The PDK used here is ASAP7 with modified .lib files: the timing, capacitance and power values were changed, while the .lef, .gds and wire RC files are unchanged. All results below are for the modified .lib, and differ from what the original PDK gives.

### src/rtl/udp_tx_arbiter_if.sv
// Bundle of per-requester header/payload streams and the merged stream
// toward the UDP stack; slave is the arbiter view, master the far ends.
interface udp_tx_arbiter_if #(
  parameter int PORT_COUNT = 2,
  parameter int HDR_WIDTH  = 80,
  parameter int DATA_WIDTH = 8
);
  logic [PORT_COUNT-1:0]            s_hdr_valid;
  logic [PORT_COUNT-1:0]            s_hdr_ready;
  logic [PORT_COUNT*HDR_WIDTH-1:0]  s_hdr_data;
  logic [PORT_COUNT*DATA_WIDTH-1:0] s_tdata;
  logic [PORT_COUNT-1:0]            s_tvalid;
  logic [PORT_COUNT-1:0]            s_tready;
  logic [PORT_COUNT-1:0]            s_tlast;
  logic                             m_hdr_valid;
  logic                             m_hdr_ready;
  logic [HDR_WIDTH-1:0]             m_hdr_data;
  logic [DATA_WIDTH-1:0]            m_tdata;
  logic                             m_tvalid;
  logic                             m_tready;
  logic                             m_tlast;

  modport slave (
    input  s_hdr_valid, s_hdr_data, s_tdata,
    input  s_tvalid, s_tlast,
    input  m_hdr_ready, m_tready,
    output s_hdr_ready, s_tready,
    output m_hdr_valid, m_hdr_data,
    output m_tdata, m_tvalid, m_tlast
  );

  modport master (
    output s_hdr_valid, s_hdr_data, s_tdata,
    output s_tvalid, s_tlast,
    output m_hdr_ready, m_tready,
    input  s_hdr_ready, s_tready,
    input  m_hdr_valid, m_hdr_data,
    input  m_tdata, m_tvalid, m_tlast
  );
endinterface

### src/rtl/udp_tx_arbiter.sv
// Round-robin packet arbiter: N header+payload requesters onto one UDP tx.
// Ports: clk, reset (sync, high), bus (slave), grant (owner), busy.
module udp_tx_arbiter #(
  parameter int PORT_COUNT = 2,
  parameter int HDR_WIDTH  = 80,
  parameter int DATA_WIDTH = 8,
  localparam int GW = $clog2(PORT_COUNT)
) (
  input  logic              clk,
  input  logic              reset,
  udp_tx_arbiter_if.slave   bus,
  output logic [GW-1:0]     grant,
  output logic              busy
);

  localparam int SW = GW + 1;

  typedef enum logic [1:0] {
    IDLE,
    HEADER,
    PAYLOAD
  } state_t;

  state_t        state;
  logic [GW-1:0] rr_ptr;
  logic [GW-1:0] pick;
  logic [SW-1:0] sum;
  logic          hdr_hs;
  logic          end_hs;

  // Walk downward so the candidate nearest rr_ptr is assigned last.
  always_comb begin
    pick = rr_ptr;
    sum  = '0;
    for (int k = PORT_COUNT - 1; k >= 0; k--) begin
      sum = {1'b0, rr_ptr} + SW'(k);
      if (sum >= SW'(PORT_COUNT))
        sum = sum - SW'(PORT_COUNT);
      if (bus.s_hdr_valid[sum[GW-1:0]])
        pick = sum[GW-1:0];
    end
  end

  always_comb begin
    bus.s_hdr_ready = '0;
    bus.s_tready    = '0;
    bus.m_hdr_valid = 1'b0;
    bus.m_tvalid    = 1'b0;
    bus.m_tlast     = 1'b0;
    bus.m_hdr_data  =
      bus.s_hdr_data[grant*HDR_WIDTH +: HDR_WIDTH];
    bus.m_tdata     =
      bus.s_tdata[grant*DATA_WIDTH +: DATA_WIDTH];
    unique case (state)
      HEADER: begin
        bus.m_hdr_valid        = bus.s_hdr_valid[grant];
        bus.s_hdr_ready[grant] = bus.m_hdr_ready;
      end
      PAYLOAD: begin
        bus.m_tvalid        = bus.s_tvalid[grant];
        bus.m_tlast         = bus.s_tlast[grant];
        bus.s_tready[grant] = bus.m_tready;
      end
      default: ;
    endcase
  end

  assign hdr_hs = bus.m_hdr_valid & bus.m_hdr_ready;
  assign end_hs = bus.m_tvalid & bus.m_tready
                & bus.m_tlast;

  always_ff @(posedge clk) begin
    if (reset) begin
      state  <= IDLE;
      rr_ptr <= '0;
      grant  <= '0;
      busy   <= 1'b0;
    end else begin
      unique case (state)
        IDLE: begin
          if (|bus.s_hdr_valid) begin
            grant <= pick;
            busy  <= 1'b1;
            state <= HEADER;
          end
        end
        HEADER: begin
          if (hdr_hs)
            state <= PAYLOAD;
        end
        PAYLOAD: begin
          if (end_hs) begin
            state  <= IDLE;
            busy   <= 1'b0;
            rr_ptr <= (grant == GW'(PORT_COUNT - 1))
                    ? '0 : grant + 1'b1;
          end
        end
        default: begin
          state <= IDLE;
          busy  <= 1'b0;
        end
      endcase
    end
  end

endmodule

### src/flat_wrapper.sv
// flat-port wrapper written by rule: the top's interface ports become plain ports
module udp_tx_arbiter_flat 
#(
  parameter int PORT_COUNT = 2,
  parameter int HDR_WIDTH  = 80,
  parameter int DATA_WIDTH = 8,
  localparam int GW = $clog2(PORT_COUNT)
)
  (clk, reset, grant, busy, bus_s_hdr_valid, bus_s_hdr_data, bus_s_tdata, bus_s_tvalid, bus_s_tlast, bus_m_hdr_ready, bus_m_tready, bus_s_hdr_ready, bus_s_tready, bus_m_hdr_valid, bus_m_hdr_data, bus_m_tdata, bus_m_tvalid, bus_m_tlast);
  udp_tx_arbiter_if #(.PORT_COUNT(PORT_COUNT), .HDR_WIDTH(HDR_WIDTH), .DATA_WIDTH(DATA_WIDTH)) bus_i ();
  input  logic clk;
  input  logic reset;
  output logic [GW-1:0] grant;
  output logic busy;
  input wire logic [$bits(bus_i.s_hdr_valid)-1:0] bus_s_hdr_valid;
  input wire logic [$bits(bus_i.s_hdr_data)-1:0] bus_s_hdr_data;
  input wire logic [$bits(bus_i.s_tdata)-1:0] bus_s_tdata;
  input wire logic [$bits(bus_i.s_tvalid)-1:0] bus_s_tvalid;
  input wire logic [$bits(bus_i.s_tlast)-1:0] bus_s_tlast;
  input wire logic [$bits(bus_i.m_hdr_ready)-1:0] bus_m_hdr_ready;
  input wire logic [$bits(bus_i.m_tready)-1:0] bus_m_tready;
  output wire logic [$bits(bus_i.s_hdr_ready)-1:0] bus_s_hdr_ready;
  output wire logic [$bits(bus_i.s_tready)-1:0] bus_s_tready;
  output wire logic [$bits(bus_i.m_hdr_valid)-1:0] bus_m_hdr_valid;
  output wire logic [$bits(bus_i.m_hdr_data)-1:0] bus_m_hdr_data;
  output wire logic [$bits(bus_i.m_tdata)-1:0] bus_m_tdata;
  output wire logic [$bits(bus_i.m_tvalid)-1:0] bus_m_tvalid;
  output wire logic [$bits(bus_i.m_tlast)-1:0] bus_m_tlast;
  assign bus_i.s_hdr_valid = bus_s_hdr_valid;
  assign bus_i.s_hdr_data = bus_s_hdr_data;
  assign bus_i.s_tdata = bus_s_tdata;
  assign bus_i.s_tvalid = bus_s_tvalid;
  assign bus_i.s_tlast = bus_s_tlast;
  assign bus_i.m_hdr_ready = bus_m_hdr_ready;
  assign bus_i.m_tready = bus_m_tready;
  assign bus_s_hdr_ready = bus_i.s_hdr_ready;
  assign bus_s_tready = bus_i.s_tready;
  assign bus_m_hdr_valid = bus_i.m_hdr_valid;
  assign bus_m_hdr_data = bus_i.m_hdr_data;
  assign bus_m_tdata = bus_i.m_tdata;
  assign bus_m_tvalid = bus_i.m_tvalid;
  assign bus_m_tlast = bus_i.m_tlast;
  udp_tx_arbiter #(.PORT_COUNT(PORT_COUNT), .HDR_WIDTH(HDR_WIDTH), .DATA_WIDTH(DATA_WIDTH)) u_core (.clk(clk), .reset(reset), .bus(bus_i), .grant(grant), .busy(busy));
endmodule
### config.mk
export PLATFORM = asap7
export DESIGN_NAME = udp_tx_arbiter_flat
export DESIGN_NICKNAME = d
export VERILOG_FILES = /design/src/rtl/udp_tx_arbiter_if.sv /design/src/rtl/udp_tx_arbiter.sv /design/src/flat_wrapper.sv
export SDC_FILE = /design/constraint.sdc
export NUM_CORES = 1
export LEC_CHECK = 0
export BUFFER_PORTS_ARGS = -buffer_cell BUFx2_ASAP7_75t_R
export CAP_MARGIN = 30
export CORE_ASPECT_RATIO = 0.7
export CORE_MARGIN = 0.75
export CORE_UTILIZATION = 34
export CORNER = TC
export CTS_BUF_LIST = BUFx4_ASAP7_75t_R BUFx8_ASAP7_75t_R BUFx16f_ASAP7_75t_R
export CTS_CLUSTER_DIAMETER = 25
export CTS_CLUSTER_SIZE = 8
export DETAILED_ROUTE_END_ITERATION = 8
export PLACE_DENSITY = 0.89
export SKIP_CTS_REPAIR_TIMING = 1
export SKIP_LAST_GASP = 1
export SYNTH_ARGS = -nofsm -noshare
export SYNTH_HDL_FRONTEND = slang
export SYNTH_SLANG_ARGS = --single-unit
export TC_NLDM_LIB_FILES = /design/modified/asap7sc7p5t_AO_RVT_TT_nldm_211120.lib /design/modified/asap7sc7p5t_INVBUF_RVT_TT_nldm_220122.lib /design/modified/asap7sc7p5t_OA_RVT_TT_nldm_211120.lib /design/modified/asap7sc7p5t_SIMPLE_RVT_TT_nldm_211120.lib /design/modified/asap7sc7p5t_SEQ_RVT_TT_nldm_220123.lib
### constraint.sdc
# times in ps, capacitances in fF
create_clock -name clk -period 470 [get_ports clk]
set_input_delay 23.5 -clock clk [delete_from_list [all_inputs] [get_ports clk]]
set_output_delay 23.5 -clock clk [all_outputs]
set_load 5 [all_outputs]
### asap7_excerpts/config.mk
# Excerpt of asap7/config.mk
# A value set with ?= is a default, which the design's own settings replace.
export DONT_USE_CELLS          = *x1p*_ASAP7* *xp*_ASAP7*
export DONT_USE_CELLS          += SDF* ICG*
export IO_PLACER_H             ?= M4
export IO_PLACER_V             ?= M5
export MIN_ROUTING_LAYER       ?= M2
export MIN_CLK_ROUTING_LAYER   ?= M4
export MAX_ROUTING_LAYER       ?= M7
### asap7_excerpts/tech.lef
# Excerpt of asap7/lef/asap7_tech_1x_201209.lef
LAYER M1
  TYPE ROUTING ;
  DIRECTION VERTICAL ;
  PITCH 0.036 ;
  WIDTH 0.018 ;
END M1
LAYER M2
  TYPE ROUTING ;
  DIRECTION HORIZONTAL ;
  WIDTH 0.018 ;
  PITCH 0.045 0.036 ;
END M2
LAYER M3
  TYPE ROUTING ;
  DIRECTION VERTICAL ;
  PITCH 0.036 ;
  WIDTH 0.018 ;
END M3
LAYER M4
  TYPE ROUTING ;
  DIRECTION HORIZONTAL ;
  PITCH 0.048 ;
  WIDTH 0.024 ;
END M4
LAYER M5
  TYPE ROUTING ;
  DIRECTION VERTICAL ;
  PITCH 0.048 ;
  WIDTH 0.024 ;
END M5
LAYER M6
  TYPE ROUTING ;
  DIRECTION HORIZONTAL ;
  PITCH 0.064 ;
  WIDTH 0.032 ;
END M6
LAYER M7
  TYPE ROUTING ;
  DIRECTION VERTICAL ;
  PITCH 0.064 ;
  WIDTH 0.032 ;
  TYPE ROUTING ;
  DIRECTION VERTICAL ;
END M7
# Excerpt of asap7/lef/asap7sc7p5t_28_R_1x_220121a.lef
SITE asap7sc7p5t
  CLASS CORE ;
  SIZE 0.054 BY 0.270 ;
END asap7sc7p5t
### asap7_excerpts/setRC.tcl
# Excerpt of asap7/setRC.tcl
# Resistance in kohm and capacitance in fF, per um of wire. Final timing uses extracted values instead.
set_layer_rc -layer M2 -resistance 4.62311E-02 -capacitance 1.84542E-01
set_layer_rc -layer M3 -resistance 3.63251E-02 -capacitance 1.53955E-01
set_layer_rc -layer M4 -resistance 2.03083E-02 -capacitance 1.89434E-01
set_layer_rc -layer M5 -resistance 1.93005E-02 -capacitance 1.71593E-01
set_layer_rc -layer M6 -resistance 1.18619E-02 -capacitance 1.76146E-01
set_layer_rc -layer M7 -resistance 1.25311E-02 -capacitance 1.47030E-01
set_wire_rc -signal -resistance 3.23151E-02 -capacitance 1.73323E-01
set_wire_rc -clock -resistance 5.13971E-02 -capacitance 1.44549E-01
### asap7_excerpts/modified/cells.lib
/* Modified .lib (not the original ASAP7 values) */
/* An excerpt, not the whole library; the values are the modified ones that the flow read. Cells:
   for some kinds of gate, the type with the most instances after synthesis (run 1). Some cells of
   the worst setup path after layout (run 1) are included. Delay tables are given for some arcs of
   that path, cut to the rows and columns near its slews and loads. Of an arc's conditions, only
   those that set its delay on the path are kept. The other tables are samples, cut to their first
   index points. Units and nominal conditions, the same in each file, are given once. Everything
   else is left out. */
/* /design/modified/asap7sc7p5t_AO_RVT_TT_nldm_211120.lib (modified) */
library (asap7sc7p5t_AO_RVT_TT_nldm_211120) {
  delay_model : table_lookup;
  capacitive_load_unit (1,ff);
  leakage_power_unit : "1pW";
  time_unit : "1ps";
  voltage_unit : "1V";
  nom_voltage : 0.7;
  lu_table_template (delay_template_7x7_x1) {
    variable_1 : input_net_transition;
    variable_2 : total_output_net_capacitance;
  }
  power_lut_template (power_template_7x7_x1) {
    variable_1 : input_transition_time;
    variable_2 : total_output_net_capacitance;
  }
  cell (AO21x1_ASAP7_75t_R) {
    area : 0.08748;
    leakage_power () {
      value : 67.9465;
    }
    pin (Y) {
      direction : output;
      function : "(A1 * A2) + (B)";
      max_capacitance : 46.08;
      timing () {
        related_pin : "B";
        timing_sense : positive_unate;
        timing_type : combinational;
        when : "(!A1 * A2)";
        cell_fall (delay_template_7x7_x1) {
          index_1 ("5, 10, 20");
          index_2 ("0.72, 1.44, 2.88");
          values ( \
            "28.9259, 33.1671, 40.4878", \
            "30.6612, 34.9028, 42.219", \
            "34.2182, 38.4316, 45.7599" \
          );
        }
      }
      internal_power () {
        related_pin : "B";
        when : "(!A1 * !A2)";
        rise_power (power_template_7x7_x1) {
          index_1 ("5, 10");
          index_2 ("0.72, 1.44");
          values ( \
            "0.0677182, 0.0704344", \
            "0.064931, 0.0674938" \
          );
        }
      }
    }
    pin (A1) {
      direction : input;
      capacitance : 0.478181;
      rise_capacitance : 0.478181;
      fall_capacitance : 0.470832;
    }
    pin (A2) {
      direction : input;
      capacitance : 0.490217;
      rise_capacitance : 0.490217;
      fall_capacitance : 0.489865;
    }
    pin (B) {
      direction : input;
      capacitance : 0.490834;
      rise_capacitance : 0.485479;
      fall_capacitance : 0.490834;
    }
  }
}
/* /design/modified/asap7sc7p5t_INVBUF_RVT_TT_nldm_220122.lib (modified) */
library (asap7sc7p5t_INVBUF_RVT_TT_nldm_211120) {
  lu_table_template (delay_template_7x7_x1) {
    variable_1 : input_net_transition;
    variable_2 : total_output_net_capacitance;
  }
  power_lut_template (power_template_7x7_x1) {
    variable_1 : input_transition_time;
    variable_2 : total_output_net_capacitance;
  }
  cell (BUFx2_ASAP7_75t_R) {
    area : 0.0729;
    leakage_power () {
      value : 81.8556;
    }
    pin (Y) {
      direction : output;
      function : "A";
      max_capacitance : 92.16;
      timing () {
        related_pin : "A";
        timing_sense : positive_unate;
        timing_type : combinational;
        cell_fall (delay_template_7x7_x1) {
          index_1 ("10, 20");
          index_2 ("1.44, 2.88, 5.76, 11.52");
          values ( \
            "23.1774, 26.7084, 32.7613, 43.8918", \
            "27.4094, 30.842, 36.8178, 48.0656" \
          );
        }
      }
      internal_power () {
        related_pin : "A";
        rise_power (power_template_7x7_x1) {
          index_1 ("5, 10, 20");
          index_2 ("1.44, 2.88, 5.76");
          values ( \
            "0.114703, 0.120189, 0.125142", \
            "0.112298, 0.117328, 0.122937", \
            "0.10729, 0.110501, 0.114103" \
          );
        }
      }
    }
    pin (A) {
      direction : input;
      capacitance : 0.528936;
      rise_capacitance : 0.528936;
      fall_capacitance : 0.528888;
    }
  }
  cell (BUFx3_ASAP7_75t_R) {
    area : 0.08748;
    pin (Y) {
      direction : output;
      function : "A";
      max_capacitance : 92.16;
      timing () {
        related_pin : "A";
        timing_sense : positive_unate;
        timing_type : combinational;
        cell_fall (delay_template_7x7_x1) {
          index_1 ("20, 40, 80, 160");
          index_2 ("46.08, 92.16");
          values ( \
            "83.0384, 140.497", \
            "90.4869, 147.933", \
            "101.225, 158.677", \
            "116.068, 173.588" \
          );
        }
      }
    }
    pin (A) {
      direction : input;
      capacitance : 0.623294;
      rise_capacitance : 0.623294;
      fall_capacitance : 0.62327;
    }
  }
  cell (INVx1_ASAP7_75t_R) {
    area : 0.04374;
    leakage_power () {
      value : 36.3227;
    }
    pin (Y) {
      direction : output;
      function : "!A";
      max_capacitance : 46.08;
      timing () {
        related_pin : "A";
        timing_sense : negative_unate;
        timing_type : combinational;
        cell_rise (delay_template_7x7_x1) {
          index_1 ("5, 10, 20");
          index_2 ("0.72, 1.44");
          values ( \
            "9.04837, 12.892", \
            "11.3962, 15.2168", \
            "15.1871, 20.0019" \
          );
        }
      }
    }
    pin (A) {
      direction : input;
      capacitance : 0.576533;
      rise_capacitance : 0.576533;
      fall_capacitance : 0.576272;
    }
  }
}
/* /design/modified/asap7sc7p5t_OA_RVT_TT_nldm_211120.lib (modified) */
library (asap7sc7p5t_OA_RVT_TT_nldm_211120) {
  lu_table_template (delay_template_7x7_x1) {
    variable_1 : input_net_transition;
    variable_2 : total_output_net_capacitance;
  }
  cell (OA21x2_ASAP7_75t_R) {
    area : 0.10206;
    leakage_power () {
      value : 129.81;
    }
    pin (Y) {
      direction : output;
      function : "(A1 * B) + (A2 * B)";
      max_capacitance : 92.16;
      timing () {
        related_pin : "A1";
        timing_sense : positive_unate;
        timing_type : combinational;
        cell_rise (delay_template_7x7_x1) {
          index_1 ("5, 10, 20");
          index_2 ("1.44, 2.88");
          values ( \
            "23.1384, 27.184", \
            "24.8068, 28.8496", \
            "28.4381, 32.4195" \
          );
        }
      }
    }
    pin (A1) {
      direction : input;
      capacitance : 0.454841;
      rise_capacitance : 0.448659;
      fall_capacitance : 0.454841;
    }
    pin (A2) {
      direction : input;
      capacitance : 0.479611;
      rise_capacitance : 0.478818;
      fall_capacitance : 0.479611;
    }
    pin (B) {
      direction : input;
      capacitance : 0.469576;
      rise_capacitance : 0.469576;
      fall_capacitance : 0.463391;
    }
  }
}
/* /design/modified/asap7sc7p5t_SIMPLE_RVT_TT_nldm_211120.lib (modified) */
library (asap7sc7p5t_SIMPLE_RVT_TT_nldm_211120) {
  lu_table_template (delay_template_7x7_x1) {
    variable_1 : input_net_transition;
    variable_2 : total_output_net_capacitance;
  }
  power_lut_template (power_template_7x7_x1) {
    variable_1 : input_transition_time;
    variable_2 : total_output_net_capacitance;
  }
  cell (AND2x2_ASAP7_75t_R) {
    area : 0.08748;
    leakage_power () {
      value : 133.31;
    }
    pin (Y) {
      direction : output;
      function : "(A * B)";
      max_capacitance : 92.16;
      timing () {
        related_pin : "A";
        timing_sense : positive_unate;
        timing_type : combinational;
        cell_fall (delay_template_7x7_x1) {
          index_1 ("160, 320");
          index_2 ("1.44, 2.88, 5.76");
          values ( \
            "66.6692, 71.197, 78.2568", \
            "89.6722, 94.8538, 102.668" \
          );
        }
      }
      internal_power () {
        related_pin : "B";
        rise_power (power_template_7x7_x1) {
          index_1 ("5, 10, 20");
          index_2 ("1.44, 2.88");
          values ( \
            "0.124319, 0.129947", \
            "0.121918, 0.127484", \
            "0.117592, 0.120823" \
          );
        }
      }
    }
    pin (A) {
      direction : input;
      capacitance : 0.560658;
      rise_capacitance : 0.560658;
      fall_capacitance : 0.545319;
    }
    pin (B) {
      direction : input;
      capacitance : 0.610534;
      rise_capacitance : 0.610189;
      fall_capacitance : 0.610534;
    }
  }
  cell (NAND2x1_ASAP7_75t_R) {
    area : 0.08748;
    leakage_power () {
      value : 59.3031;
    }
    pin (Y) {
      direction : output;
      function : "(!A) + (!B)";
      max_capacitance : 46.08;
      timing () {
        related_pin : "A";
        timing_sense : negative_unate;
        timing_type : combinational;
        cell_rise (delay_template_7x7_x1) {
          index_1 ("5, 10, 20");
          index_2 ("0.72, 1.44");
          values ( \
            "17.1222, 22.0131", \
            "19.9526, 25.0041", \
            "25.9887, 30.9449" \
          );
        }
      }
    }
    pin (A) {
      direction : input;
      capacitance : 1.0892;
      rise_capacitance : 1.0892;
      fall_capacitance : 1.04937;
    }
    pin (B) {
      direction : input;
      capacitance : 1.08936;
      rise_capacitance : 1.08773;
      fall_capacitance : 1.08936;
    }
  }
  cell (NOR2x1_ASAP7_75t_R) {
    area : 0.08748;
    leakage_power () {
      value : 43.4933;
    }
    pin (Y) {
      direction : output;
      function : "(!A * !B)";
      max_capacitance : 46.08;
      timing () {
        related_pin : "A";
        timing_sense : negative_unate;
        timing_type : combinational;
        cell_rise (delay_template_7x7_x1) {
          index_1 ("5, 10");
          index_2 ("0.72, 1.44, 2.88");
          values ( \
            "10.2557, 13.356, 19.4637", \
            "11.9173, 15.042, 21.1814" \
          );
        }
      }
    }
    pin (A) {
      direction : input;
      capacitance : 1.09148;
      rise_capacitance : 1.05048;
      fall_capacitance : 1.09148;
    }
    pin (B) {
      direction : input;
      capacitance : 1.10873;
      rise_capacitance : 1.10873;
      fall_capacitance : 1.10603;
    }
  }
  cell (OR3x1_ASAP7_75t_R) {
    area : 0.08748;
    leakage_power () {
      value : 62.2355;
    }
    pin (Y) {
      direction : output;
      function : "(A) + (B) + (C)";
      max_capacitance : 46.08;
      timing () {
        related_pin : "A";
        timing_sense : positive_unate;
        timing_type : combinational;
        cell_rise (delay_template_7x7_x1) {
          index_1 ("5, 10");
          index_2 ("0.72, 1.44, 2.88");
          values ( \
            "13.8369, 17.0196, 23.0679", \
            "15.5796, 18.7563, 24.8142" \
          );
        }
      }
    }
    pin (A) {
      direction : input;
      capacitance : 0.621084;
      rise_capacitance : 0.621084;
      fall_capacitance : 0.618883;
    }
    pin (B) {
      direction : input;
      capacitance : 0.580715;
      rise_capacitance : 0.56883;
      fall_capacitance : 0.580715;
    }
    pin (C) {
      direction : input;
      capacitance : 0.581015;
      rise_capacitance : 0.568022;
      fall_capacitance : 0.581015;
    }
  }
}
/* /design/modified/asap7sc7p5t_SEQ_RVT_TT_nldm_220123.lib (modified) */
library (asap7sc7p5t_SEQ_RVT_TT_nldm_220123) {
  lu_table_template (delay_template_7x7) {
    variable_1 : input_net_transition;
    variable_2 : total_output_net_capacitance;
  }
  cell (DFFHQNx1_ASAP7_75t_R) {
    area : 0.2916;
    leakage_power () {
      value : 94.1922;
    }
    pin (QN) {
      direction : output;
      function : "IQN";
      max_capacitance : 46.08;
    }
    pin (CLK) {
      direction : input;
      capacitance : 0.602915;
      rise_capacitance : 0.602573;
      fall_capacitance : 0.602915;
    }
    pin (D) {
      direction : input;
      capacitance : 0.709704;
      rise_capacitance : 0.709704;
      fall_capacitance : 0.705747;
    }
    ff (IQN,IQNN) {
      clocked_on : "CLK";
      next_state : "!D";
    }
  }
  cell (DFFHQNx3_ASAP7_75t_R) {
    area : 0.32076;
    pin (QN) {
      direction : output;
      function : "IQN";
      max_capacitance : 92.16;
      timing () {
        related_pin : "CLK";
        timing_sense : non_unate;
        timing_type : rising_edge;
        cell_fall (delay_template_7x7) {
          index_1 ("10, 20");
          index_2 ("5.76, 11.52, 23.04, 46.08");
          values ( \
            "97.8431, 112.344, 133.833, 169.26", \
            "101.903, 116.404, 137.889, 173.318" \
          );
        }
      }
    }
    pin (CLK) {
      direction : input;
      capacitance : 0.603583;
      rise_capacitance : 0.603583;
      fall_capacitance : 0.60324;
    }
    pin (D) {
      direction : input;
      capacitance : 0.709524;
      rise_capacitance : 0.709524;
      fall_capacitance : 0.706087;
    }
    ff (IQN,IQNN) {
      clocked_on : "CLK";
      next_state : "!D";
    }
  }
}
Results with the modified .lib:
Word level (Yosys, flattened, before mapping)
Cells that the tools add are included.
{"block": "totals", "ff_bits": 5, "latch_bits": 0, "ram_bits": 0, "rom_bits": 0, "elab_cells": 64, "memories": 0}
{"block": "classes", "add_sub_neg": 4, "multipliers": 1, "n_div": 0, "n_lt_le_gt_ge": 6, "eq_ne": 5, "shift": 2, "mux": 29, "bitwise": 6, "n_reduce_logical": 7}
{"op": "$shiftx 160x9->80", "count": 1}
{"op": "$mux 1", "count": 21}
{"op": "$shiftx 16x5->8", "count": 1}
{"op": "$mux 2", "count": 5}
{"op": "$lt 1x2->1 const B", "count": 3}
{"op": "$ne 2x1->1 const B", "count": 3}
{"op": "$pmux 2 s3", "count": 1}
{"op": "$reduce_and 3->1", "count": 2}
{"op": "$and 2x2->2", "count": 2}
{"op": "$mul 1x3->4 const B", "count": 1}
{"op": "$reduce_and 2->1", "count": 2}
{"op": "$and 1x1->1", "count": 3}
{"op": "$pmux 1 s3", "count": 1}
{"op": "$add 1x1->2 const B", "count": 1}
{"op": "$eq 2x1->1 const B", "count": 1}
{"op": "$eq 2x2->1 const B", "count": 1}
{"op": "$ge 1x2->1 const B", "count": 1}
{"op": "$ge 2x2->1 const B", "count": 1}
{"op": "$logic_not 2->1", "count": 1}
{"op": "$reduce_or 2->1", "count": 1}
{"op": "$sub 1x1->1 const B", "count": 2}
{"op": "$add 1x1->1 const B", "count": 1}
{"op": "$demux 1 s1", "count": 1}
{"op": "$ge 1x1->1 const B", "count": 1}
{"op": "other kinds (2)", "count": 2}

Longest topological paths before layout
Gate-level depths: netlist (run 1).
{"block": "logic_depth", "ltp_word": 7, "ltp_mapped": 6, "ltp_nobuf": 4}

Least setup slack after synthesis (run 1)
OpenSTA, ideal clock, no wires.
{"block": "synth_timing", "path_type": "register to register", "start": "register u_core.grant", "end": "register u_core.busy", "t_arrival_ps": 260.8, "required_ps": 449.7, "setup_slack_ps": 188.9, "stages_incl_launch_ff": 6, "path_cell_list": "DFFHQNx1 > AND2x2 > AO21x2 > NAND3x1 > AO33x2 > BUFx3"}
{"block": "synth_via", "elab_chain_cells": 7, "word_cells_on_any_way": 10}
{"element": "start, declared", "line_no": "udp_tx_arbiter.sv:12", "text": "output logic [GW-1:0] grant,"}
{"element": "start signal, assigned", "line_no": "udp_tx_arbiter.sv:82", "text": "grant <= pick;"}
{"element": "$mux 1 (implied by the code) (2 in a row)", "line_no": "udp_tx_arbiter.sv:60", "text": "bus.m_tvalid = bus.s_tvalid[grant];"}
{"element": "$mux 1", "line_no": "udp_tx_arbiter.sv:54", "text": "unique case (state)"}
{"element": "$and 1x1->1", "line_no": "udp_tx_arbiter.sv:69", "text": "assign end_hs = bus.m_tvalid & bus.m_tready"}
{"element": "$and 1x1->1 *", "line_no": "udp_tx_arbiter.sv:70", "text": "& bus.m_tlast;"}
{"element": "$ne 2x1->1 (no line) *"}
{"element": "$reduce_and 3->1 (no line) *"}
{"element": "end signal, assigned", "line_no": "udp_tx_arbiter.sv:77", "text": "busy <= 1'b0;"}
{"element": "end signal, assigned", "line_no": "udp_tx_arbiter.sv:83", "text": "busy <= 1'b1;"}
{"element": "end signal, assigned", "line_no": "udp_tx_arbiter.sv:94", "text": "busy <= 1'b0;"}
{"element": "end, declared", "line_no": "udp_tx_arbiter.sv:13", "text": "output logic busy"}
Every way passes the cells marked *; elsewhere a longest branch is shown, timed or not. The select of a mux whose other input is x is not followed.
A chain may end at the register's enable or synchronous reset.

Worst setup path after layout (run 1)
{"block": "layout_timing", "start": "register u_core.grant", "end": "output port bus_m_hdr_data[48]"}
{"block": "layout_via", "elab_chain_cells": 2}
{"element": "$mul 1x3->4", "line_no": "udp_tx_arbiter.sv:51", "text": "bus.s_hdr_data[grant*HDR_WIDTH +: HDR_WIDTH];"}
{"element": "$shiftx 160x9->80", "line_no": "udp_tx_arbiter.sv:51"}
{"element": "end, declared", "line_no": "flat_wrapper.sv:25", "text": "output wire logic [$bits(bus_i.m_hdr_data)-1:0] bus_m_hdr_data;"}
No other way between the ends.

Cells and area after synthesis (run 1), for the excerpt's cell types
{"cell_type": "AND2x2", "count": 98, "area_um2": 8.573}
{"cell_type": "AO21x1", "count": 90, "area_um2": 7.873}
{"cell_type": "BUFx2", "count": 20, "area_um2": 1.458}
{"cell_type": "DFFHQNx1", "count": 5, "area_um2": 1.458}
{"cell_type": "NAND2x1", "count": 3, "area_um2": 0.262}
{"cell_type": "INVx1", "count": 3, "area_um2": 0.131}
{"cell_type": "OA21x2", "count": 2, "area_um2": 0.204}
{"cell_type": "OR3x1", "count": 2, "area_um2": 0.175}
{"cell_type": "BUFx3", "count": 1, "area_um2": 0.087}
{"cell_type": "NOR2x1", "count": 1, "area_um2": 0.087}
{"cell_type": "other types (11)", "count": 19, "area_um2": 2.231}
{"cell_type": "total", "count": 244, "area_um2": 22.541}

Worst setup path after layout (run 1), arc by arc
Loads are pin plus wire capacitance. Wire resistance can move a delay away from a plain table lookup.
{"block": "layout_launch", "path_type": "register to output", "launch_clock_arrival_ps": 53.1}
{"cell_type": "DFFHQNx3", "pins": "CLK->QN", "edge_in_out": "rise->fall", "wire_delay_in_ps": 0.0, "input_transition_ps": 14.8, "output_load_fF": 12.92, "arc_delay_ps": 116.4, "t_out_ps": 169.5}
{"cell_type": "BUFx3", "pins": "A->Y", "edge_in_out": "fall->fall", "wire_delay_in_ps": 1.3, "input_transition_ps": 70.4, "output_load_fF": 53.11, "arc_delay_ps": 98.5, "t_out_ps": 269.2}
{"cell_type": "AND2x2", "pins": "A->Y", "edge_in_out": "fall->fall", "wire_delay_in_ps": 18.8, "input_transition_ps": 168.2, "output_load_fF": 0.86, "arc_delay_ps": 66.0, "t_out_ps": 354.0}
{"cell_type": "AO21x1", "pins": "B->Y", "edge_in_out": "fall->fall", "wire_delay_in_ps": 0.1, "input_transition_ps": 16.2, "output_load_fF": 0.71, "arc_delay_ps": 32.8, "t_out_ps": 386.9}
{"cell_type": "BUFx2", "pins": "A->Y", "edge_in_out": "fall->fall", "wire_delay_in_ps": 0.1, "input_transition_ps": 14.8, "output_load_fF": 5.25, "arc_delay_ps": 33.3, "t_out_ps": 420.3}
{"block": "layout_path_end", "t_arrival_ps": 420.9, "required_ps": 446.5, "setup_slack_ps": 25.6}

Results with the modified .lib:
==> qor.yml, run 1 <==
hold_class: "input port to flop"
multi_input_area_sq_um: 19.1
die_w_um: 11.2
cts_sinks: 5
clock_latency_ps: 53
grtUsagem2_pct: 25.6
port-buffer-count: 282
fillers: 392
slowest_delay_ps: 116
top_usage_layer: "M2"
hold_depth: 3
setup_tns_ps: 0
ys_async_sr_fraction_pct: 0
path_clk_slew_ps: 15
avgSynthCellArea_sq_um: 0.0924
ant_nets: 0
grt_use_total_pct: 12.7
routed_wl_mm: 1.03
dp_hpwl_um: 901
m3_usage_pct: 22.7
leakage_nw: 25.1
drive_gt1_share_pct: 77.3
synth-seq-cells: 5
ff2ff_path_depth: 4
cp_max_fo: 78
syn-cell-area_sq_um: 22.5
slew_viol_final: 0
netlist_instances: 244
layout_common_cells: "BUFx2 (283), AND2x2 (98), AO21x1 (90)"
yosysUniqueCellTypes: 21
cp_num_cells: 4
skew_ps: 1.96
cp_data_required_time_ps: 447
cts_tree: "done"
vias: 3454
ios: 283
syn_nets: 430
grt_pass1_vias: 3369
crit_path_end_kind: "primary output"
place_area_sq_um: 43.1
grt_max_degree: 79
gp_congestion: 0.588
whs_ps: 9.00
final_common_cell: "BUFx2"
post-route-drc-count: 0
initial_core_util_pct: 34.4
maxSlewHeadroom_pct: 33.5
drt_pass1_iterations: 4
row_count: 25
h-tree-depth: 1
seqCellArea_sq_um: 1.49
drtIter0Drc: 77
m4_usage_pct: 7.98
max_freq_mhz: 2250
wl_per_cell_um: 1.84
fin_area_sq_um: 43.6
setup_viol: 0
max_slew.worst_pin.slew_ps: 213
path_cells: "BUFx3 > AND2x2 > AO21x1 > BUFx2"
ir_drop_uv: 835
crit_family: "buffers and inverters"
dieArea_sq_um: 93.4
core_sq_um: 65.6
diodes: 0
path_buf_inv: 2
cts_made_buffers: 3
finalCoreUtilization_pct: 66.4
cap_violations: 0
final_hold_viol_count: 0
grt_pass1_wl_mm: 1.53
vias_per_cell: 6.16
grt_overflow: 0
rsz0062_at_grt: "false"
period_share_pct: 94.5
p_per_area_mw_per_mm2: 3460
period_needed_ps: 444
start_kind: "flop"
cts_buffer_depth: 2
root_buffer: "BUFx4"
die_height_um: 8.31
status: "completed"
yosysSeqAreaShare_pct: 6.47
syn_to_final_growth_pct: 93.3
synth_ff_type: "DFFHQNx1"
layout.nets: 698
slowest_stage: "DFFHQNx3"
crit_type: "flop to primary output"
cp.arrival_ps: 421
yosys_warnings: 1
## cells by family (layout without fill, tap and decap cells)
group           Yosys count  count (layout)  share of synthesized area, %
compound gates           98              98                          39.3
flops                     5               5                          6.47
simple gates            114             114                          45.6
buf+inv                  27             294                          8.60
## Yosys cell counts (2+ instances only)
| library cell | n | area share, % |
|---|---|---|
| NAND2x1 | 3 | 1.2 |
| AO21x1 | 90 | 35 |
| NAND3x1 | 2 | 1.4 |
| AND3x1 | 4 | 1.6 |
| BUFx2 | 20 | 6.5 |
| INVx2 | 2 | 0.52 |
| OR3x1 | 2 | 0.78 |
| AO21x2 | 2 | 0.91 |
| INVx1 | 3 | 0.58 |
| DFFHQNx1 | 5 | 6.5 |
| AND2x2 | 98 | 38 |
| OA21x2 | 2 | 0.91 |
| AND4x1 | 3 | 1.4 |
## sequential cells by signal (all words and copies together), names as in the netlist
register,count
u_core.state,2
u_core.rr_ptr,1
u_core.busy,1
u_core.grant,1
## worst paths after layout
path | end | start | slack [ps]
setup / recovery | bus_m_hdr_data[48] | u_core.grant | 26
hold / removal | u_core.rr_ptr | reset | 9
setup reg to reg | u_core.busy | u_core.grant | 84
hold reg to reg | u_core.rr_ptr | u_core.rr_ptr | 83
## power breakdown
| group | total (W) | internal (W) | switching [W] | leakage [nW] |
|---|---|---|---|---|
| logic | 0.000122 | 0.0000485 | 0.0000740 | 24.4 |
| clock network | 0.0000140 | 0.00000776 | 0.00000625 | 0.233 |
| registers | 0.0000144 | 0.0000124 | 0.00000198 | 0.503 |
| total | 0.000151 | 0.0000687 | 0.0000822 | 25.1 |
## metal layers
| metal | part of all wire, % | wire length, um |
|---|---|---|
| M7 | 0 | 0 |
| M6 | 0 | 0 |
| M5 | 11 | 115 |
| M4 | 18 | 188 |
| M3 | 40 | 417 |
| M2 | 30 | 312 |
## worst min-delay path, stage by stage
cell      delay, ps
BUFx2            15
BUFx2            22
AOI211x1         15
## area by class of cell
class / instances / share of cell area, %
multi-input combinational: 212 / 43.9
clock inverter: 1 / 0.100
sequential: 5 / 3.41
inverter: 5 / 0.602
tap: 50 / 3.35
timing repair buffer: 285 / 47.9
clock buffer: 3 / 0.703
## metrics by stage
step / power [W] / instances / setup slack [ps]
detailed placement: 0.000137 / 556 / 88.5
global placement: 0.000136 / 556 / 96.4
finish: 0.000151 / 561 / 25.6
floorplan: 0.0000960 / 244 / 189
CTS: 0.000151 / 560 / 34.9
global route: 0.000157 / 561 / 18.6
No activity file was read; power rests on OpenSTA's default activity.
==> run 2: changes to the inputs <==
Settings changed: PLACE_DENSITY 0.89 to default, PLACE_DENSITY_LB_ADDON from default to 0.08.
Results with the modified .lib:
==> qor.yml, run 2 (synthesis results as in run 1) <==
r2r_slack_ps: 89  # was 84 ps
fillers: 401  # was 392
maxSlewHeadroom_pct: 40.8  # was 33.5%
dp_worst_setup_slack_ps: 90.6  # was 88.5 ps
grt_overflow: 0  # unchanged
clock_latency_ps: 53  # about the same
regMostFlops: "u_core.state"  # unchanged
crit_type: "flop to primary output"  # unchanged
crit_path_end_kind: "primary output"  # unchanged
final_common_cell: "BUFx2"  # unchanged
grt_pass1_vias: 3380  # was 3369
gp_congestion: 0.568  # was 0.588
drt_pass1_iterations: 4  # unchanged
internal_power_w: 0.0000686  # was 0.0000687 W
vias: 3373  # was 3454
port-buffer-count: 282  # unchanged
vias_per_cell: 6.01  # was 6.16
switchingPower_w: 0.0000815  # was 0.0000822 W
period_needed_ps: 442  # was 444 ps
total_power_w: 0.000150  # was 0.000151 W
multi_input_area_sq_um: 19.1  # unchanged
setup_viol: 0  # unchanged
cts_buffer_depth: 2  # unchanged
row_count: 25  # unchanged
cts_tree: "done"  # unchanged
ir_drop_uv: 1160  # was 835 uV
fin_area_sq_um: 43.6  # unchanged
max_freq_mhz: 2260  # was 2250 MHz
layout_common_cells: "BUFx2 (283), AND2x2 (98), AO21x1 (90)"  # unchanged
path_clk_slew_ps: 14  # was 15 ps
hold_class: "input port to flop"  # unchanged
ant_nets: 0  # unchanged
setup_tns_ps: 0  # unchanged
drtIter0Drc: 43  # was 77
cts_sinks: 5  # unchanged
initial_core_util_pct: 34.4  # unchanged
routed_wl_mm: 1.03  # about the same
clkPwrFrac_pct: 9.1  # was 9.3%
max_slew.worst_pin.slew_ps: 189  # was 213 ps
seqCellArea_sq_um: 1.49  # unchanged
dp_hpwl_um: 906  # was 901 um
wl_per_cell_um: 1.84  # about the same
period_share_pct: 94.1  # was 94.5%
cp.arrival_ps: 419  # was 421 ps
h-tree-depth: 1  # unchanged
skew_ps: 1.44  # was 1.96 ps
place_area_sq_um: 43.1  # unchanged
drive_gt1_share_pct: 77.3  # unchanged
p_seq_share_pct: 9.8  # was 9.6%
cp_data_required_time_ps: 447  # about the same
grt_pass1_wl_mm: 1.52  # was 1.53 mm
diodes: 0  # unchanged
dp.cells: 556  # unchanged
status: "completed"  # unchanged
grt_use_total_pct: 12.7  # about the same
cap_violations: 0  # unchanged
fin_cells: 561  # unchanged
syn_to_final_growth_pct: 93.3  # unchanged
grt_max_degree: 73  # was 79
layout_setup_ws_ps: 27.8  # was 25.6 ps
dieArea_sq_um: 93.4  # unchanged
die_w_um: 11.2  # unchanged
rsz0062_at_grt: "false"  # unchanged
layout.nets: 698  # unchanged
start_kind: "flop"  # unchanged
root_buffer: "BUFx4"  # unchanged
cts_made_buffers: 3  # unchanged
largest_reg_flops: 2  # unchanged
die_height_um: 8.31  # unchanged
slew_viol_final: 0  # unchanged
core_sq_um: 65.6  # unchanged
cp_max_fo: 72  # was 78
ios: 283  # unchanged
p_per_area_mw_per_mm2: 3450  # was 3460 mW/mm^2
switching_share_pct: 54.3  # was 54.5%
p_comb_share_pct: 81.1  # was 81.2%
leakage_nw: 25.1  # unchanged
post-route-drc-count: 0  # unchanged
final_hold_viol_count: 0  # unchanged
[run 2: cell counts in the layout (fill, tap and decap cells not counted)]
Identical to the previous run, type by type.
[run 2: cell type report]
| cell class | instances | share of cell area (%) |
|---|---|---|
| timing repair buffer | 285 | 47.9 |
| multi-input combinational | 212 | 43.9 |
| sequential | 5 | 3.41 |
| tap | 50 | 3.35 |
| clock buffer | 3 | 0.703 |
| inverter | 5 | 0.602 |
| clock inverter | 1 | 0.100 |
[run 2: final timing paths]
check,cells past startpoint,from,endpoint
max,4,u_core.grant,bus_m_hdr_data[39]
min,3,reset,u_core.rr_ptr
max reg2reg,4,u_core.grant,u_core.busy
min reg2reg,1,u_core.rr_ptr,u_core.rr_ptr
[run 2: routing by layer]
layer | track usage, % | up-vias | wire, um
M2 | 22.9 | 1505 | 299
M6 | 0 | 0 | 0
M4 | 9.73 | 156 | 201
M3 | 22.7 | 356 | 398
M5 | 7.61 | 0 | 131
M7 | 0 | - | 0
M1 | - | 1356 | -
[run 2: worst max-delay path: stages, from the launching register on]
cell and delay, ps:
DFFHQNx3 124, BUFx3 97, AND2x2 63, AO21x1 32
BUFx2 33
[run 2: through the flow]
stage / hold slack (ps) / utilization [%]
after global routing: 9.50 / 66.4
after CTS: -11.1 / 66.3
after floorplan: 20.6 / -
after global placement: 47.3 / 65.8
after detailed placement: 47.1 / 65.8
final: 6.80 / 66.4
[run 2: power groups by stage]
stage,logic [W],registers (W),clock network [W]
after floorplan,0.0000823,0.0000137,0
after global placement,0.000121,0.0000150,0
after detailed placement,0.000122,0.0000151,0
after CTS,0.000122,0.0000148,0.0000139
after global routing,0.000127,0.0000149,0.0000146
final,0.000122,0.0000148,0.0000137
==> run 3: changes to the inputs <==
Settings changed: CORE_UTILIZATION 34 to 28.
Clock period 470 ps to 400 ps, I/O delays scaled along.
Results with the modified .lib:
==> qor.yml, run 3 (synthesis results as in run 1) <==
grt_max_degree: 45  # was 73
slew_viol_final: 0  # unchanged
largest_reg_flops: 2  # unchanged
regMostFlops: "u_core.state"  # unchanged
port-buffer-count: 282  # unchanged
path_cells: "BUFx3 > AND2x2 > AO21x1 > BUFx2"  # unchanged
h-tree-depth: 1  # unchanged
dp_hpwl_um: 899  # was 906 um
grtUsagem2_pct: 20.6  # was 22.9%
grt_use_total_pct: 10.5  # was 12.7%
setup_viol: 0  # unchanged
grt_overflow: 0  # unchanged
layout_common_cells: "BUFx2 (283), AND2x2 (98), AO21x1 (90)"  # unchanged
p_per_area_mw_per_mm2: 4020  # was 3450 mW/mm^2
diodes: 0  # unchanged
path_buf_inv: 2  # unchanged
max_slew.worst_pin.slew_ps: 121  # was 189 ps
leakage_nw: 25.5  # was 25.1 nW
layout.nets: 702  # was 698
wl_per_cell_um: 1.80  # was 1.84 um
dp.cells: 564  # was 556
cp_data_required_time_ps: 380  # was 447 ps
dieArea_sq_um: 110  # was 93.4 sq um
period_share_pct: 91.9
initial_core_util_pct: 28.9  # was 34.4%
row_count: 27  # was 25
dp_worst_setup_slack_ps: 80.7  # was 90.6 ps
clock_latency_ps: 53  # about the same
core_sq_um: 77.9  # was 65.6 sq um
fin_cells: 569  # was 561
hold_class: "input port to flop"  # unchanged
vias: 3347  # was 3373
max_freq_mhz: 2720
ant_nets: 0  # unchanged
rsz0062_at_grt: "false"  # unchanged
cp-startpoint: "u_core.grant"  # unchanged
status: "completed"  # unchanged
maxSlewHeadroom_pct: 62.3  # was 40.8%
cp.arrival_ps: 348  # was 419 ps
grt_pass1_vias: 3331  # was 3380
cp_max_fo: 44  # was 72
start_kind: "flop"  # unchanged
hp-start: "reset"  # unchanged
multi_input_area_sq_um: 19.1  # unchanged
root_buffer: "BUFx4"  # unchanged
post-route-drc-count: 0  # unchanged
die_w_um: 12.2  # was 11.2 um
final_common_cell: "BUFx2"  # unchanged
m4_usage_pct: 6.75  # was 9.73%
die_height_um: 9.01  # was 8.31 um
layout_setup_ws_ps: 32.3  # was 27.8 ps
period_needed_ps: 368
top_usage_layer: "M2"  # unchanged
crit_type: "flop to primary output"  # unchanged
skew_ps: 1.23  # was 1.44 ps
crit_path_end_kind: "primary output"  # unchanged
rr_startpoint: "u_core.grant"  # unchanged
grt_pass1_wl_mm: 1.50  # was 1.52 mm
path_clk_slew_ps: 14  # about the same
m3_usage_pct: 17.6  # was 22.7%
final_hold_viol_count: 0  # unchanged
cts_tree: "done"  # unchanged
drt_pass1_iterations: 4  # unchanged
ir_drop_uv: 1010  # was 1160 uV
drtIter0Drc: 60  # was 43
slowest_stage: "DFFHQNx3"  # unchanged
place_area_sq_um: 43.6  # was 43.1 sq um
cts_buffer_depth: 2  # unchanged
syn_to_final_growth_pct: 95.3  # was 93.3%
fin_area_sq_um: 44.0  # was 43.6 sq um
cts_made_buffers: 3  # unchanged
cap_violations: 0  # unchanged
crit_family: "buffers and inverters"  # unchanged
setup_tns_ps: 0  # unchanged
seqCellArea_sq_um: 1.49  # unchanged
vias_per_cell: 5.88  # was 6.01
routed_wl_mm: 1.02  # was 1.03 mm
ios: 283  # unchanged
gp_congestion: 0.583  # was 0.568
cts_sinks: 5  # unchanged
fillers: 481  # was 401
drive_gt1_share_pct: 77.5  # was 77.3%
slowest_delay_ps: 98  # was 124 ps
[run 3: changes by cell type in the layout (fill, tap and decap cells not counted)]
cell   change
BUFx3      +4
[run 3: worst paths after layout]
| path | to | cells past startpoint | slack [ps] |
|---|---|---|---|
| max reg2reg | u_core.busy | 4 | 86 |
| max | bus_m_hdr_data[26] | 4 | 32 |
| min | u_core.rr_ptr | 3 | 5 |
| min reg2reg | u_core.rr_ptr | 1 | 83 |
[run 3: power breakdown]
group / switching [W] / internal, W / total (W)
combinational: 0.0000874 / 0.0000573 / 0.000145
clock: 0.00000705 / 0.00000911 / 0.0000162
sequential: 0.00000146 / 0.0000146 / 0.0000161
total: 0.0000959 / 0.0000810 / 0.000177
[run 3: worst register-to-register path, delay by kind of cell (launching register included)]
family / cells / stage delay [ps]
AO/OA/AOI/OAI: 2 / 120
flip-flops: 1 / 91
buffers and inverters: 1 / 45
AND/OR/NAND/NOR: 1 / 43
[run 3: layer usage]
| metal | routed length [um] | vias up |
|---|---|---|
| M1 | - | 1364 |
| M2 | 322 | 1471 |
| M3 | 374 | 343 |
| M4 | 182 | 165 |
| M5 | 142 | 2 |
| M6 | 0 | 2 |
| M7 | 0 | - |
[run 3: final cells by class]
type                    count  share of cell area, %
multi-input cells         212                   43.5
clock buffers               3                  0.695
flip-flops and latches      5                   3.38
inverters                   5                  0.596
clock inverters             1                 0.0993
repair buffers            289                   48.2
well taps                  54                   3.58
[run 3: stage by stage]
step	util [%]	hold slack, ps	total power (W)
after CTS	56.4	-13.8	0.000178
after global placement	55.9	45.0	0.000161
after floorplan	-	17.1	0.000113
final	56.5	4.58	0.000177
after global routing	56.5	6.10	0.000184
after detailed placement	55.9	43.3	0.000161
